===== src/rtl/uart_pkg.sv =====
// Shared UART definitions: receiver state encoding, default framing constants, parity helper.
// UART_RX_PARITY_EN adds the PARITY state to the receiver encoding.
package uart_pkg;

    localparam int UART_CLKS_PER_BIT = 16;
    localparam int UART_DATA_BITS    = 8;

    typedef enum logic [2:0] {
        ST_IDLE      = 3'd0,
        ST_START     = 3'd1,
        ST_DATA      = 3'd2,
`ifdef UART_RX_PARITY_EN
        ST_PARITY    = 3'd3,
`endif
        ST_STOP      = 3'd4,
        ST_WAIT_IDLE = 3'd5
    } rx_state_e;

    // Even parity over up to 16 data bits; narrower words are zero-extended by the caller.
    function automatic logic uart_parity(input logic [15:0] d);
        return ^d;
    endfunction

endpackage


===== src/rtl/uart_rx_sync.sv =====
// Two-flop synchronizer for an asynchronous level input; q_o lags d_i by 2 clocks.
// Reset loads RST_VAL so an idle-high line never shows a spurious edge.
module uart_rx_sync #(
    parameter logic RST_VAL = 1'b1
) (
    input  logic clk,
    input  logic rst,
    input  logic d_i,
    output logic q_o
);
    logic [1:0] sync_q;

    always_ff @(posedge clk) begin
        if (rst) begin
            sync_q <= {2{RST_VAL}};
        end else begin
            sync_q <= {sync_q[0], d_i};
        end
    end

    assign q_o = sync_q[1];

endmodule


===== src/rtl/uart_rx.sv =====
// 8N1 UART receiver (LSB first, idle high), data sampled mid-bit, one-cycle result strobes.
// Optional even parity bit after the data when UART_RX_PARITY_EN is defined.
module uart_rx
    import uart_pkg::*;
#(
    parameter int CLKS_PER_BIT = UART_CLKS_PER_BIT,
    parameter int DATA_BITS    = UART_DATA_BITS
) (
    input  logic                 clk,
    input  logic                 rst,
    input  logic                 rx,
    output logic [DATA_BITS-1:0] data_out,
    output logic                 data_valid,
    output logic                 busy,
    output logic                 frame_err,
    output logic                 parity_err
);
    localparam int CNTW = $clog2(CLKS_PER_BIT);
    localparam int IDXW = (DATA_BITS > 1) ? $clog2(DATA_BITS) : 1;
    localparam logic [CNTW-1:0] HALF_M1  = CNTW'(CLKS_PER_BIT / 2 - 1);
    localparam logic [CNTW-1:0] FULL_M1  = CNTW'(CLKS_PER_BIT - 1);
    localparam logic [IDXW-1:0] LAST_IDX = IDXW'(DATA_BITS - 1);

    logic                 rx_s;
    logic                 rx_prev_q;
    logic [1:0]           settle_q;
    logic                 start_edge;
    rx_state_e            state_q;
    logic [CNTW-1:0]      clk_cnt_q;
    logic [IDXW-1:0]      bit_idx_q;
    logic [DATA_BITS-1:0] shift_q;
    logic [DATA_BITS-1:0] data_q;
    logic                 valid_q;
    logic                 busy_q;
    logic                 ferr_q;
`ifdef UART_RX_PARITY_EN
    logic                 perr_q;
    logic                 par_bad_q;
`endif

    uart_rx_sync #(.RST_VAL(1'b1)) u_sync (
        .clk (clk),
        .rst (rst),
        .d_i (rx),
        .q_o (rx_s)
    );

    // The synchronizer holds its reset value for two clocks; rx_prev_q ignores that window so a
    // line already low at reset release needs a real high-then-low before a frame starts.
    assign start_edge = rx_prev_q & ~rx_s;

    always_ff @(posedge clk) begin
        if (rst) begin
            settle_q  <= '0;
            rx_prev_q <= 1'b0;
            state_q   <= ST_IDLE;
            clk_cnt_q <= '0;
            bit_idx_q <= '0;
            shift_q   <= '0;
            data_q    <= '0;
            valid_q   <= 1'b0;
            busy_q    <= 1'b0;
            ferr_q    <= 1'b0;
`ifdef UART_RX_PARITY_EN
            perr_q    <= 1'b0;
            par_bad_q <= 1'b0;
`endif
        end else begin
            settle_q  <= {settle_q[0], 1'b1};
            rx_prev_q <= rx_s & settle_q[1];
            valid_q   <= 1'b0;
            ferr_q    <= 1'b0;
`ifdef UART_RX_PARITY_EN
            perr_q    <= 1'b0;
`endif
            case (state_q)
                ST_IDLE: begin
                    if (start_edge) begin
                        state_q   <= ST_START;
                        clk_cnt_q <= '0;
                        busy_q    <= 1'b1;
                    end
                end
                ST_START: begin
                    if (clk_cnt_q == HALF_M1) begin
                        clk_cnt_q <= '0;
                        bit_idx_q <= '0;
                        if (!rx_s) begin
                            state_q <= ST_DATA;
                        end else begin
                            state_q <= ST_IDLE;
                            busy_q  <= 1'b0;
                        end
                    end else begin
                        clk_cnt_q <= clk_cnt_q + 1'b1;
                    end
                end
                ST_DATA: begin
                    if (clk_cnt_q == FULL_M1) begin
                        clk_cnt_q          <= '0;
                        shift_q[bit_idx_q] <= rx_s;
                        bit_idx_q          <= bit_idx_q + 1'b1;
                        if (bit_idx_q == LAST_IDX) begin
`ifdef UART_RX_PARITY_EN
                            state_q <= ST_PARITY;
`else
                            state_q <= ST_STOP;
`endif
                        end
                    end else begin
                        clk_cnt_q <= clk_cnt_q + 1'b1;
                    end
                end
`ifdef UART_RX_PARITY_EN
                ST_PARITY: begin
                    if (clk_cnt_q == FULL_M1) begin
                        clk_cnt_q <= '0;
                        par_bad_q <= rx_s ^ uart_parity(16'(shift_q));
                        state_q   <= ST_STOP;
                    end else begin
                        clk_cnt_q <= clk_cnt_q + 1'b1;
                    end
                end
`endif
                ST_STOP: begin
                    if (clk_cnt_q == FULL_M1) begin
                        clk_cnt_q <= '0;
                        if (!rx_s) begin
                            ferr_q  <= 1'b1;
                            state_q <= ST_WAIT_IDLE;
`ifdef UART_RX_PARITY_EN
                        end else if (par_bad_q) begin
                            perr_q  <= 1'b1;
                            state_q <= ST_IDLE;
                            busy_q  <= 1'b0;
`endif
                        end else begin
                            data_q  <= shift_q;
                            valid_q <= 1'b1;
                            state_q <= ST_IDLE;
                            busy_q  <= 1'b0;
                        end
                    end else begin
                        clk_cnt_q <= clk_cnt_q + 1'b1;
                    end
                end
                ST_WAIT_IDLE: begin
                    if (rx_s) begin
                        state_q <= ST_IDLE;
                        busy_q  <= 1'b0;
                    end
                end
                default: begin
                    state_q <= ST_IDLE;
                    busy_q  <= 1'b0;
                end
            endcase
        end
    end

    assign data_out   = data_q;
    assign data_valid = valid_q;
    assign busy       = busy_q;
    assign frame_err  = ferr_q;
`ifdef UART_RX_PARITY_EN
    assign parity_err = perr_q;
`else
    assign parity_err = 1'b0;
`endif

endmodule


===== config.mk =====
export PLATFORM = asap7
export DESIGN_NAME = uart_rx
export DESIGN_NICKNAME = d
export VERILOG_FILES = /design/src/rtl/uart_pkg.sv /design/src/rtl/uart_rx_sync.sv /design/src/rtl/uart_rx.sv
export SDC_FILE = /design/constraint.sdc
export NUM_CORES = 1
export LEC_CHECK = 0
export BUFFER_PORTS_ARGS = -buffer_cell BUFx2_ASAP7_75t_R
export CAP_MARGIN = 0
export CORE_ASPECT_RATIO = 0.75
export CORE_MARGIN = 1
export CORE_UTILIZATION = 40
export CORNER = BC
export CTS_BUF_LIST = BUFx2_ASAP7_75t_R
export DETAILED_ROUTE_END_ITERATION = 10
export PLACE_DENSITY = 0.56
export SLEW_MARGIN = 0
export SYNTH_ARGS = -nofsm -noshare
export SYNTH_HDL_FRONTEND = slang
export SYNTH_SLANG_ARGS = --single-unit

===== constraint.sdc =====
# times in ps, capacitances in fF
create_clock -name clk -period 230 [get_ports clk]
set_clock_uncertainty 5 [all_clocks]
set_input_delay 23 -clock clk [delete_from_list [all_inputs] [get_ports clk]]
set_output_delay 23 -clock clk [all_outputs]
set_load 0.5 [all_outputs]

* Word level (Yosys, flattened, before mapping)
Index checks and enable logic that the tools add are counted.
Word-level totals: output and inout port bits 12, register bits after elaboration 34
Cells by class: magnitude comparators 2, reduce and logical (&&, ||, !) cells 12, bitwise gates (word level) 6, multiplexer cells 27, add/sub/neg operators 2, equality and inequality tests 13
Operators by type and width (number):
- $mux 3 | 9
- $pmux 3 s5 | 1
- $mux 4 | 3
- $pmux 4 s3 | 1
- $ne 2x2->1 const B | 5
- $eq 3x3->1 const B | 3
- $bwmux 8 | 1
- $mux 1 | 8
- $pmux 3 s2 | 1
- $reduce_and 3->1 | 2
- $reduce_and 6->1 | 1
- $pmux 1 s5 | 1
- $add 4x1->4 const B | 1
- $eq 4x3->1 const B | 1
- $eq 4x4->1 const B | 1
- $lt 3x4->1 const B | 1
- $not 1->1 | 4
- $reduce_and 2->1 | 2
- $reduce_and 4->1 | 1
- $add 3x1->3 const B | 1
- $demux 1 s3 | 1
- $eq 3x1->1 const B | 1
- $eq 3x2->1 const B | 1
- $ge 3x1->1 const B | 1
- 9 further kinds | 10

* Depth between registers and ports, before layout
Gate-level depths: netlist of the first run.
word-level depth 5, depth in mapped cells 7, gate-level depth less buffers 5

* By module
Synthesis of the first run repeated with hierarchy kept, for this count alone.
Second synthesis, totals: cell total of the unflattened synthesis 206, area, all modules 25.442 sq um
Modules (own cells, without submodules):
- uart_rx | area an instance 24.596 sq um, times used 1, seq. area each 9.331 sq um, cells an instance 200
- uart_rx_sync | area an instance 0.846 sq um, times used 1, seq. area each 0.583 sq um, cells an instance 6

* Least setup slack after synthesis of the first run
OpenSTA, ideal clock, no wires.
kind flip-flop to flip-flop, start register clk_cnt_q[0], end register state_q[1], setup slack 20.6 ps, buffers on the path 2, arrival time 190.2 ps, cell stages (with the launch flop) 8, setup time 14.1 ps, clock period less this slack 209.4 ps, cells stage by stage DFFHQNx1 > BUFx6f > OR4x2 > OR2x2 > OA211x2 > BUFx6f > OR5x1 > AOI21x1
Between the ends: longest elaborated chain between the ends 3, elaborated cells between the ends (all ways) 6, those cells by class 5 x eq/ne; 1 x reduce/logical
RTL lines:
- start, declared | RTL line uart_rx.sv:29 | logic [CNTW-1:0] clk_cnt_q;
- start signal, assigned | RTL line uart_rx.sv:95 | clk_cnt_q <= clk_cnt_q + 1'b1;
- start signal, assigned | RTL line uart_rx.sv:111 | clk_cnt_q <= clk_cnt_q + 1'b1;
- start signal, assigned | RTL line uart_rx.sv:144 | clk_cnt_q <= clk_cnt_q + 1'b1;
- $eq 4x4->1 or $eq 4x3->1 (tied branches) | RTL line uart_rx.sv:99, uart_rx.sv:126, uart_rx.sv:85
- $ne 2x2->1 (no line)
- $reduce_and 6->1 (no line) *
- end signal, assigned | RTL line uart_rx.sv:107 | state_q <= ST_STOP;
- end signal, assigned | RTL line uart_rx.sv:130 | state_q <= ST_WAIT_IDLE;
- end signal, assigned | RTL line uart_rx.sv:140 | state_q <= ST_IDLE;
- end, declared | RTL line uart_rx.sv:28 | rx_state_e state_q;
Every way passes the cells marked *; elsewhere a longest branch is shown, timed or not. A chain may end at the register's enable or synchronous reset.

* Worst setup path in the final report of the first run
start register clk_cnt_q[1], end register state_q[1]
The elaborated chain is that of the path after synthesis.

==> summary by stage, run 1 <==
Run
The total of max-cap violations is 0.

Routing
The post-detailed-route wirelength per cell is 1.52 um. The post-route antenna net violation count is 0. The total iterations of the first detailed-routing run is 2. Summing over every cut layer, the via total after detailed routing is between 1500 and 2000. After the first detailed-routing iteration, the DRC count stood at approximately 50. The post-detailed-route via-to-cell ratio is 6.31. Summed over all layers, the routed wires come to roughly 400 um.

The post-route DRC violation count is 0.

CTS
The post-cts resize count is 0. After clock tree synthesis, the clock-pin slew on the worst setup and hold paths is 21 ps. The clock network latency to the later pin of the worst-skew pair is 37 ps. In this run, CTS created clock tree buffers numbering 5. TritonCTS built the clock tree.

The library cell used as clock root buffer is BUFx2_ASAP7_75t_R. The H-tree depth is 2. The total clock sinks is 34. The clock passes through at most 2 buffers.

Setup path
The capturing element type of the critical path is a flop. The category of the worst setup path launch point is a flop. The data arrival time of the critical path is about 230 ps. The critical path is of the reg -> reg type. The worst path required time is between 200 and 300 ps. The maximum fanout along the worst path is 6.

Cells and area
From synthesis to final layout, the design area changed by 10.6%. The finished layout holds 266 standard cells, fillers aside. The share of final-layout standard cells stronger than drive strength 1 is 0.294. The antenna diode count is 0.

The final core area utilization is 0.467. For this run, the post-layout net count is roughly 220.

Place
The number of placed instances, taps included, is approximately 260. The count of port buffers added during placement is 13. Prior to clock tree synthesis, the placed netlist has a worst setup slack of ~21 ps. The HPWL after detailed placement is ~300 um. The routability congestion estimate is 0.511.

Power
The net switching power is approximately 0.08 mW. The maximum vdd ir drop is 0.00285 V. Of the total power, the clock network draws 0.296.

In this run the power density over the cells is ~13000 nW/um^2. The share of total power dissipated in combinational logic is 0.048. The internal power is roughly 0.26 mW. The leakage power is around 17 nW. The share of total power consumed by net switching is 0.238. The power share of the sequential group is 0.656.

Synth
Yosys attributes the largest share of cell area to DFFHQNx1_ASAP7_75t_R (40%), NAND2x1_ASAP7_75t_R (8.5%), OA211x2_ASAP7_75t_R (8.5%). The leading area contributor after synthesis is DFFHQNx1_ASAP7_75t_R. The post-synthesis adder-cell area fraction is 0.00532. For this run, the register share of the synthesized area comes to 0.402.

In the synthesized netlist the async set-or-reset flop fraction comes to 0. The synthesized net count is slightly above 200. Averaged over all synthesized cells, the footprint is about 0.12 sq um. In this run, synthesis produced a sequential element count of 34. The share of the synthesized area in the top cell type is 0.402. The simple-gate share of the synthesized area is 0.281. The number of different library cells in the post-synthesis netlist is 30. For this run, the number of Yosys warnings is 1. The synthesized-area fraction occupied by ao, oa, aoi and oai cells was 0.196. The XOR/XNOR share of the synthesized area is 0.00650. After synthesis, the largest family of logic cells by area is simple AND/OR/NAND/NOR gates. The instance count of the mapped netlist is between 200 and 250. The post-synth design cell area is between 20 and 25 sq um. The leading register cell type out of synthesis is DFFHQNx1_ASAP7_75t_R.

Floorplanning
The area of the core is 58.4 sq um. In this run the count of I/O pins placed on the die edge is 15. The die outline area is just under 100 sq um. In this run the core area contains 24 standard-cell rows. The starting density of the core is 0.422. In this run the horizontal extent of the chip is about 11 um. In this run the vertical extent of the chip is approximately 8.8 um.

Global route
The via count of the first global-routing pass is approximately 1600. For this run the aggregate overflow at the end of global routing stands at 0. The first global-routing pass estimated between 600 and 700 um of wire.

Entering global routing, the biggest net connects 18 pins. In the global route stage, overall resource usage came out at 0.0540.

STA
Setup repair after global routing left no endpoint under its margin. For this run, the top clock speed supported by timing is between 4000 and 5000 MHz. The final number of hold-violating endpoints is 0. Setup total negative slack on the finished layout was measured at 0 ps. Setup violations remaining at the end of the flow were counted as 0. After layout, the worst setup slack is around 18 ps. In this run the tightest slew margin relative to its limit is 0.838. The count of pins over their slew limit is 0. At the pin with the least slew margin, the transition time is about 52 ps.

After layout, the minimum clock period comes to approximately 210 ps. Dividing the final minimum period by the clock period gives 0.922.

Outcome
The run finished with clean final reports.

Hold path
The type of the worst min-delay path is in -> reg.
## per-stage QoR
step | cell area [sq um] | total power, mW | hold WS, ps
CTS | 27.2 | 0.344 | 0.0274
floorplan | 24.7 | 0.246 | 22.5
global placement | 26.7 | 0.249 | 26.5
detailed placement | 26.7 | 0.249 | 26.2
finish | 27.3 | 0.341 | 4.72
global route | 27.3 | 0.352 | 1.54
## final timing paths
kind | startpoint | end | slack [ps] | depth (start not counted)
min | rx | u_sync.sync_q[0] | 5 | 3
max | clk_cnt_q[1] | state_q[1] | 18 | 5
max reg2reg | clk_cnt_q[1] | state_q[1] | 18 | 5
min reg2reg | u_sync.sync_q[0] | u_sync.sync_q[1] | 26 | 1
## cell type report
class	count	area (sq um)
Clock inverter	1	0.0583
Timing Repair Buffer	26	2.06
Tie cell	1	0.0437
Tap cell	48	1.40
Sequential cell	34	9.91
Fill cell	325	31.1
Clock buffer	5	0.365
Multi-Input combinational cell	119	12.0
Inverter	32	1.41
## cells by family (layout without fill, tap and decap cells)
group | Yosys count | count (layout)
and+or+nand+nor | 75 | 75
AOI/OAI and AO/OA | 42 | 42
adders and majority gates | 1 | 1
DFF | 34 | 34
other | 1 | 1
buffers and inverters | 47 | 64
xor gates and xnor gates | 1 | 1
## sequential cells by signal, indices dropped and copies added, names as in the netlist
| signal | flops |
|---|---|
| state_q | 3 |
| u_sync.sync_q | 2 |
| busy | 1 |
| frame_err | 1 |
| rx_prev_q | 1 |
| clk_cnt_q | 4 |
| bit_idx_q | 3 |
| data_out | 8 |
| shift_q | 8 |
| data_valid | 1 |
| settle_q | 2 |
## metal layers
| layer | part of all wire | vias to the layer above | track usage | wire length, um |
|---|---|---|---|---|
| M2 | 0.48 | 897 | 0.139 | 192 |
| M5 | 0.017 | 0 | 0.0149 | 7 |
| M3 | 0.43 | 63 | 0.0888 | 173 |
| M4 | 0.074 | 14 | 0.0220 | 30 |
| M7 | 0 | - | 0 | 0 |
| M6 | 0 | 0 | 0 | 0 |
| M1 | - | 704 | - | - |
## cells in the final DEF (no fill, tap or decap), drive strengths merged
| cell type | instances |
|---|---|
| OR5 | 2 |
| TIELO | 1 |
| AND4 | 3 |
| BUF | 31 |
| NAND2 | 24 |
| AND2 | 2 |
| OA211 | 18 |
| AND5 | 1 |
| OAI21 | 5 |
| AO21 | 7 |
| AOI211 | 1 |
| OR2 | 4 |
| NOR2 | 10 |
| AND3 | 7 |
| OR3 | 16 |
| XNOR2 | 1 |
| OA31 | 1 |
| AO32 | 3 |
| MAJ | 1 |
| OR4 | 4 |
| INV | 33 |
| NOR3 | 1 |
| NAND3 | 1 |
| AOI21 | 5 |
| DFFHQN | 34 |
| OA21 | 2 |
## power by group through the flow
stage | logic, mW | registers [mW] | clock network (mW)
floorplan | 0.0137 | 0.233 | 0
global route | 0.0173 | 0.224 | 0.110
finish | 0.0165 | 0.224 | 0.101
CTS | 0.0162 | 0.224 | 0.104
detailed placement | 0.0158 | 0.233 | 0
global placement | 0.0157 | 0.233 | 0
## synth_stat cells (2+ instances only)
cell type	number
AND3x1_ASAP7_75t_R	7
BUFx6f_ASAP7_75t_R	2
NAND2x1_ASAP7_75t_R	24
OA211x2_ASAP7_75t_R	18
AOI21x1_ASAP7_75t_R	5
INVx1_ASAP7_75t_R	31
BUFx3_ASAP7_75t_R	2
OA21x2_ASAP7_75t_R	2
OR2x2_ASAP7_75t_R	4
OR4x2_ASAP7_75t_R	2
BUFx2_ASAP7_75t_R	11
NOR2x1_ASAP7_75t_R	10
AND2x2_ASAP7_75t_R	2
OR5x1_ASAP7_75t_R	2
DFFHQNx1_ASAP7_75t_R	34
OR3x1_ASAP7_75t_R	16
AO32x1_ASAP7_75t_R	3
AO21x1_ASAP7_75t_R	7
OAI21x1_ASAP7_75t_R	5
AND4x1_ASAP7_75t_R	3
OR4x1_ASAP7_75t_R	2
## worst max-delay path: stages (launching register included)
cell and delay (ps):
DFFHQNx1_ASAP7_75t_R 49, OR4x2_ASAP7_75t_R 43, OR3x1_ASAP7_75t_R 27, AO32x1_ASAP7_75t_R 31, OR5x1_ASAP7_75t_R 36, AOI21x1_ASAP7_75t_R 10
## repair_timing
item / in CTS / in global routing
hold buffers: 1 / 1
setup buffers: 0 / 0
hold endpoints to repair: 1 / 2
(Power assumes the default switching activity.)
==> run 2: changes to the inputs <==
--- a/config.mk
+++ b/config.mk
@@ -7,13 +7,15 @@
 export LEC_CHECK = 0
 export BUFFER_PORTS_ARGS = -buffer_cell BUFx2_ASAP7_75t_R
 export CAP_MARGIN = 0
+export CELL_PAD_IN_SITES_DETAIL_PLACEMENT = 1
+export CELL_PAD_IN_SITES_GLOBAL_PLACEMENT = 1
 export CORE_ASPECT_RATIO = 0.75
 export CORE_MARGIN = 1
 export CORE_UTILIZATION = 40
 export CORNER = BC
 export CTS_BUF_LIST = BUFx2_ASAP7_75t_R
 export DETAILED_ROUTE_END_ITERATION = 10
-export PLACE_DENSITY = 0.56
+export PLACE_DENSITY = 0.68
 export SLEW_MARGIN = 0
 export SYNTH_ARGS = -nofsm -noshare
 export SYNTH_HDL_FRONTEND = slang
==> run 2 against run 1 <==
Non-clock buffer count is 1 lower. Sequential share of layout area is 0.058 points lower. Largest cell class unchanged. Combinational power is 3% lower. Largest power group unchanged.
==> summary by stage, run 2 (synthesis gave the netlist of run 1 again) <==
STA
Derived from the worst setup path, the maximum achievable clock frequency is around 4700 MHz. In this run the tightest slew margin relative to its limit is 0.840. Setup repair after global routing left no endpoint under its margin. The count of pins over their slew limit is 0. Of the available clock period, the critical path in the final layout requires 0.925. The setup-violating endpoint count in the final report is 0. The worst path in the final design needs a cycle of between 200 and 250 ps, including I/O delays and setup.

The final-layout setup total negative slack is 0 ps. The final number of hold-violating endpoints is 0. At the pin with the least slew margin, the transition time is around 51 ps.

Routing
The post-route DRC violation count is 0. The M2 routed wirelength after detailed routing is approximately 200 um. Dividing the detail-routed wire length by the instance count gives between 1.5 and 2 um.

The total number of vias is about 1700. For this block, the routed nets add up to 433 um of wire. The total iterations of the first detailed-routing run is 2.

Detailed routing placed a total of between 150 and 200 um of wire on M3. The first routing iteration left 56 violations. The count of nets left with antenna violations once routing finished came out at 0. The wire length on M4 is about 28 um. Dividing the detail-routed via count by the number of cells gives around 6.4.

Floorplanning
The area of the core is 58.4 sq um. After floorplanning, the core was divided into 24 placement rows. The die outline area is just under 100 sq um. For this configuration, the core starts out at a cell density of 0.422.

The number of top-level pins is 15. The floorplan die height is between 8 and 9 um. The die is 11.1 um wide.

Outcome
The run finished with clean final reports.

Power
The power per unit of standard cell area is about 13000 nW/um^2. Summed over all cells, the static leakage comes to around 17 nW. VDD sags by at most 0.00253 V.

CTS
The number of buffers created by CTS is 5. Counting every sink on the clock net gives 34. TritonCTS built the clock tree. The clock transition time at the flip-flop clock pins of the worst setup and hold paths is approximately 23 ps. The post-cts resize count is 0. The largest buffer count on any clock path is 2. Clock tree synthesis selected as its root buffer the cell BUFx2_ASAP7_75t_R.

The clock network latency to the later pin of the worst-skew pair is 37 ps. CTS built an H-tree with a depth of 2.

Cells and area
The filler cell count in the final layout is around 400. The library cells used most frequently in the layout, excluding fill and tap cells, are DFFHQNx1_ASAP7_75t_R (34), INVx1_ASAP7_75t_R (31), NAND2x1_ASAP7_75t_R (24). The final cell count without fillers is about 270. The antenna diode count is 0. In the final layout, the share of cells above drive strength 1 is 0.297. The final net count is roughly 220.

The commonest non-fill, non-tap cell in the layout is DFFHQNx1_ASAP7_75t_R. The layout overhead on the synthesized area is 10.7%.

Setup path
Among all stages on the critical path, the largest delay is contributed by DFFHQNx1_ASAP7_75t_R. The source of the critical timing path is clk_cnt_q[1]. The maximum fanout along the worst path is 6. The capturing element type of the critical path is a flop. At the worst endpoint, the required time is approximately 250 ps. The data arrival time of the critical path is roughly 240 ps. In this run the critical register-to-register path is launched from clk_cnt_q[1]. Walking the worst path, the cells encountered are OR4x2 -> OR3x1 -> AO32x1 -> OR5x1 -> AOI21x1. The category of the worst setup path launch point is a flop. For this run, the slowest stage of the critical path takes ~50 ps. The class of the most critical setup path is reg -> reg.

Place
After detailed placement, the design holds a cell count of between 200 and 300. The count of port buffers added during placement is 13. The congestion estimate from routability-driven global placement came to roughly 0.52. The final HPWL from detailed placement is about 330 um.

Global route
In the global route stage, overall resource usage came out at 0.0574. The global-route wire length before repair is around 700 um. The maximum number of pins on one net before global-route repair is 25. Global routing finished with a remaining overflow of 0. The via count of the first global-routing pass came to 1594.

Hold path
The startpoint identified for the worst hold timing path is rx. The tightest min-delay check is of the in -> reg type.

Run
The total of max-cap violations is 0.
[run 2: cell count changes in the layout (fill, tap and decap cells not counted), sizes merged]
cell  delta
INV      +1
[run 2: per-stage QoR]
step / total power [mW] / area, sq um / worst slack (ps) / utilization / hold slack [ps]
2_1_floorplan: 0.246 / 24.7 / 20.6 / - / 22.5
3_3_place_gp: 0.248 / 26.6 / 23.7 / 0.456 / 26.1
3_5_place_dp: 0.248 / 26.6 / 20.5 / 0.456 / 25.8
4_1_cts: 0.355 / 27.3 / 17.8 / 0.467 / 0.0676
5_1_grt: 0.363 / 27.3 / 12.3 / 0.468 / 0.764
6_report: 0.354 / 27.3 / 17.3 / 0.468 / 3.65
[run 2: worst max-delay path, delay by kind of cell, from the launching register on]
family,cells,cell delay (ps)
AND/OR/NAND/NOR,3,106
AO/OA/AOI/OAI,2,41
flip-flops,1,50
[run 2: timing repair]
action | in CTS | in global routing
hold buffers | 1 | 1
hold endpoints to repair | 1 | 1
setup buffers | 0 | 0
[run 2: power breakdown]
group | internal [mW] | switching (mW)
combinational | 0.00581 | 0.0102
sequential | 0.223 | 0.00105
clock | 0.0377 | 0.0765
total | 0.266 | 0.0877
[run 2: path summary, 6_finish.rpt]
| path | to | slack, ps | cells past startpoint |
|---|---|---|---|
| min | u_sync.sync_q[0] | 4 | 3 |
| max reg2reg | state_q[1] | 17 | 5 |
| max | state_q[1] | 17 | 5 |
| min reg2reg | u_sync.sync_q[1] | 26 | 1 |
[run 2: cell type report]
cell class | count | area [sq um] | area share
repair buffers | 25 | 1.97 | 0.0720
clock buffers | 6 | 0.437 | 0.0160
clock inverters | 2 | 0.117 | 0.00427
multi-input cells | 119 | 12.0 | 0.441
well taps | 48 | 1.40 | 0.0512
tie cells | 1 | 0.0437 | 0.00160
flip-flops and latches | 34 | 9.91 | 0.363
inverters | 32 | 1.41 | 0.0517
[run 2: metal layers]
metal	up-vias	share of wire	GRT usage
M7	-	0	0
M6	0	0	0
M5	0	0.014	0.0144
M4	11	0.065	0.0216
M3	70	0.45	0.105
M2	920	0.46	0.138
M1	704	-	-
==> run 3: changes to the inputs <==
--- a/config.mk
+++ b/config.mk
@@ -6,14 +6,13 @@
 export NUM_CORES = 1
 export LEC_CHECK = 0
 export BUFFER_PORTS_ARGS = -buffer_cell BUFx2_ASAP7_75t_R
-export CAP_MARGIN = 0
+export CAP_MARGIN = 25
 export CELL_PAD_IN_SITES_DETAIL_PLACEMENT = 1
 export CELL_PAD_IN_SITES_GLOBAL_PLACEMENT = 1
 export CORE_ASPECT_RATIO = 0.75
 export CORE_MARGIN = 1
 export CORE_UTILIZATION = 40
 export CORNER = BC
-export CTS_BUF_LIST = BUFx2_ASAP7_75t_R
 export DETAILED_ROUTE_END_ITERATION = 10
 export PLACE_DENSITY = 0.68
 export SLEW_MARGIN = 0
==> run 3 against run 2 <==
Non-clock buffer count did not move. Sequential share of layout area decreased by 0.31 points. Die area unchanged. Highest routed layer unchanged. First-iteration DRC count is 46% lower. Power is 10% higher. Critical endpoint unchanged. Critical path depth did not move. Combinational power barely moved. Core utilization grew 0.40 points. Fmax rose by 0.12%.
==> summary by stage, run 3 (synthesis gave the netlist of run 1 again) <==
STA
The transition time of the tightest slew-check pin is 51.3 ps. The count of pins over their slew limit came to 0. The post-route fraction of the period consumed by the critical path is 0.924. The setup-violating endpoint count in the final report is 0. The final number of hold-violating endpoints is 0.

The time the worst path needs with I/O delays and setup is 212 ps. The final-layout setup total negative slack is 0 ps. Setup repair after global routing left no endpoint under its margin. The worst relative slew slack is 0.840. The achievable clock frequency is between 4000 and 5000 MHz.

Setup path
STA classifies the critical path startpoint as a flop. The critical path goes through OR4x2 -> OR3x1 -> AO32x1 -> OR5x1 -> AOI21x1. The data arrival time of the critical path is 236 ps. The class of the most critical setup path is reg -> reg. The critical path contains buffers and inverters numbering 0 combined. The cell family with the largest share of critical-path delay is simple AND/OR/NAND/NOR gates. The number of cells on the worst reg-to-reg path is 5. The worst path required time is roughly 250 ps. The slowest stage of the critical path belongs to the cell DFFHQNx1_ASAP7_75t_R. The capturing element type of the critical path is a flop. On the worst path, the slowest cell contributes a delay of just over 50 ps. The maximum fanout along the worst path is 6. The critical path crosses 5 cells after its start point.

CTS
The clock reaches the later pin of the worst-skew pair after between 30 and 40 ps. The post-cts resize count is 0. The cell sitting at the root of the clock tree is a BUFx2_ASAP7_75t_R.

The largest buffer count on any clock path is 2. Buffers inserted during clock tree synthesis total 5. The number of buffers inserted to repair setup after CTS is 0. The clock transition time at the flip-flop clock pins of the worst setup and hold paths is roughly 23 ps. The total clock sinks is 34. The CTS tree is done. The H-tree generated during clock tree synthesis spans 2 levels.

Floorplanning
In this run the core area contains 24 standard-cell rows. The floorplan step defined a die boundary enclosing roughly 97 sq um. The starting density of the core is 0.422. The number of top-level pins is 15. The floorplan die height is roughly 9 um. The die is 11.1 um wide. The area of the core is 58.4 sq um.

Routing
The post-route DRC violation count is 0. The total iterations of the first detailed-routing run is 2. The post-detailed-route via-to-cell ratio is about 6.4. The post-route antenna net violation count is 0. The post-detailed-route wirelength per cell is roughly 1.6 um. The overall routed net length is 434 um.

The total number of vias is about 1700. The DRC violation total after the first TritonRoute iteration is 30.

Power
Of the total power, the clock network draws 0.385. The combinational share of power is 0.041. The maximum vdd ir drop is about 0.0030 V. In this run the power density over the cells is ~14000 nW/um^2.

Of the total power, the share spent switching nets is 0.223. The power share of the sequential group is 0.574. Cell internal power was estimated by the tool at 0.303 mW.

The net switching power is approximately 0.087 mW. Summed over all cells, the static leakage comes to roughly 18 nW. The total power is ~0.4 mW.

Run
The total of max-cap violations is 0.

Global route
Entering global routing, the biggest net connects 25 pins. The first global-routing pass estimated just over 700 um of wire. The overall overflow remaining after global route is 0. The via count of the first global-routing pass is 1615. For this run, the total global-route usage over all layers was measured as 0.0579.

Cells and area
Leaving out fill and tap cells, the most frequent cell in the layout is DFFHQNx1_ASAP7_75t_R. The repair_antennas step left the layout with diodes totalling 0. The filler cell count in the final layout is 413.

The final net count is about 220. The finished cells cover approximately 28 sq um. The share of final-layout standard cells stronger than drive strength 1 is 0.297. The area growth from synthesis to layout is 11.7%. In the layout the commonest cells are DFFHQNx1_ASAP7_75t_R (34), INVx1_ASAP7_75t_R (31), NAND2x1_ASAP7_75t_R (24).

Place
Summed over all nets, the half-perimeter wirelength after detailed placement is about 330 um. The count of port buffers added during placement is 13. The routability congestion estimate is just over 0.5.

The cell area after placement is roughly 27 sq um.

Hold path
The cell depth of the worst min-delay path is 3. The min-delay analysis places its worst path in the category in -> reg.

Outcome
The run finished with clean final reports.
==> run 3: changes by cell type in the layout (fill, tap and decap cells not counted) <==
cell,before,now
BUFx12_ASAP7_75t_R,0,1
BUFx4f_ASAP7_75t_R,0,1
INVx2_ASAP7_75t_R,3,1
==> run 3: worst min-delay path: stages <==
cell and delay [ps]:
BUFx2_ASAP7_75t_R 10, BUFx2_ASAP7_75t_R 12, OR2x2_ASAP7_75t_R 15
==> run 3: through the flow <==
| stage | util | hold WS [ps] | setup slack, ps | instances |
|---|---|---|---|---|
| 6_report | 0.472 | 3.64 | 17.5 | 267 |
| 5_1_grt | 0.472 | 0.359 | 12.7 | 267 |
| 4_1_cts | 0.472 | 2.84 | 18.0 | 267 |
| 3_5_place_dp | 0.456 | 25.8 | 20.5 | 257 |
| 3_3_place_gp | 0.456 | 26.1 | 23.7 | 257 |
| 2_1_floorplan | - | 22.5 | 20.6 | 201 |
==> run 3: metal layers <==
metal  wire length [um]  share of wire  global-route usage  up-vias
M7                    0              0                   0        -
M6                    0              0                   0        0
M5                    9          0.021              0.0184        0
M4                   26          0.060              0.0203       14
M3                  196           0.45               0.107       64
M2                  201           0.46               0.136      939
M1                    -              -                   -      704
==> run 3: power groups by stage <==
stage / registers (mW) / logic [mW] / clock network [mW]
finish: 0.224 / 0.0160 / 0.150
detailed placement: 0.233 / 0.0154 / 0
global route: 0.224 / 0.0168 / 0.159
CTS: 0.224 / 0.0161 / 0.152
global placement: 0.233 / 0.0152 / 0
floorplan: 0.233 / 0.0137 / 0
==> run 3: final cells by class <==
cell class,instances,area (sq um),area share
inverter,32,1.41,0.0513
multi-input combinational,119,12.0,0.437
sequential,34,9.91,0.360
timing repair buffer,25,1.97,0.0714
tie,1,0.0437,0.00159
tap,48,1.40,0.0508
clock buffer,8,0.787,0.0286
==> run 3: final timing paths <==
kind	from	end	slack, ps
min	rx	u_sync.sync_q[0]	4
min reg2reg	u_sync.sync_q[0]	u_sync.sync_q[1]	26
max reg2reg	clk_cnt_q[1]	state_q[1]	18
max	clk_cnt_q[1]	state_q[1]	18
==> run 3: what timing repair did <==
| action | in CTS | in global routing |
|---|---|---|
| setup endpoints to repair | 0 | 0 |
| hold buffers | 2 | 0 |
| endpoints found under the hold margin | 4 | 0 |
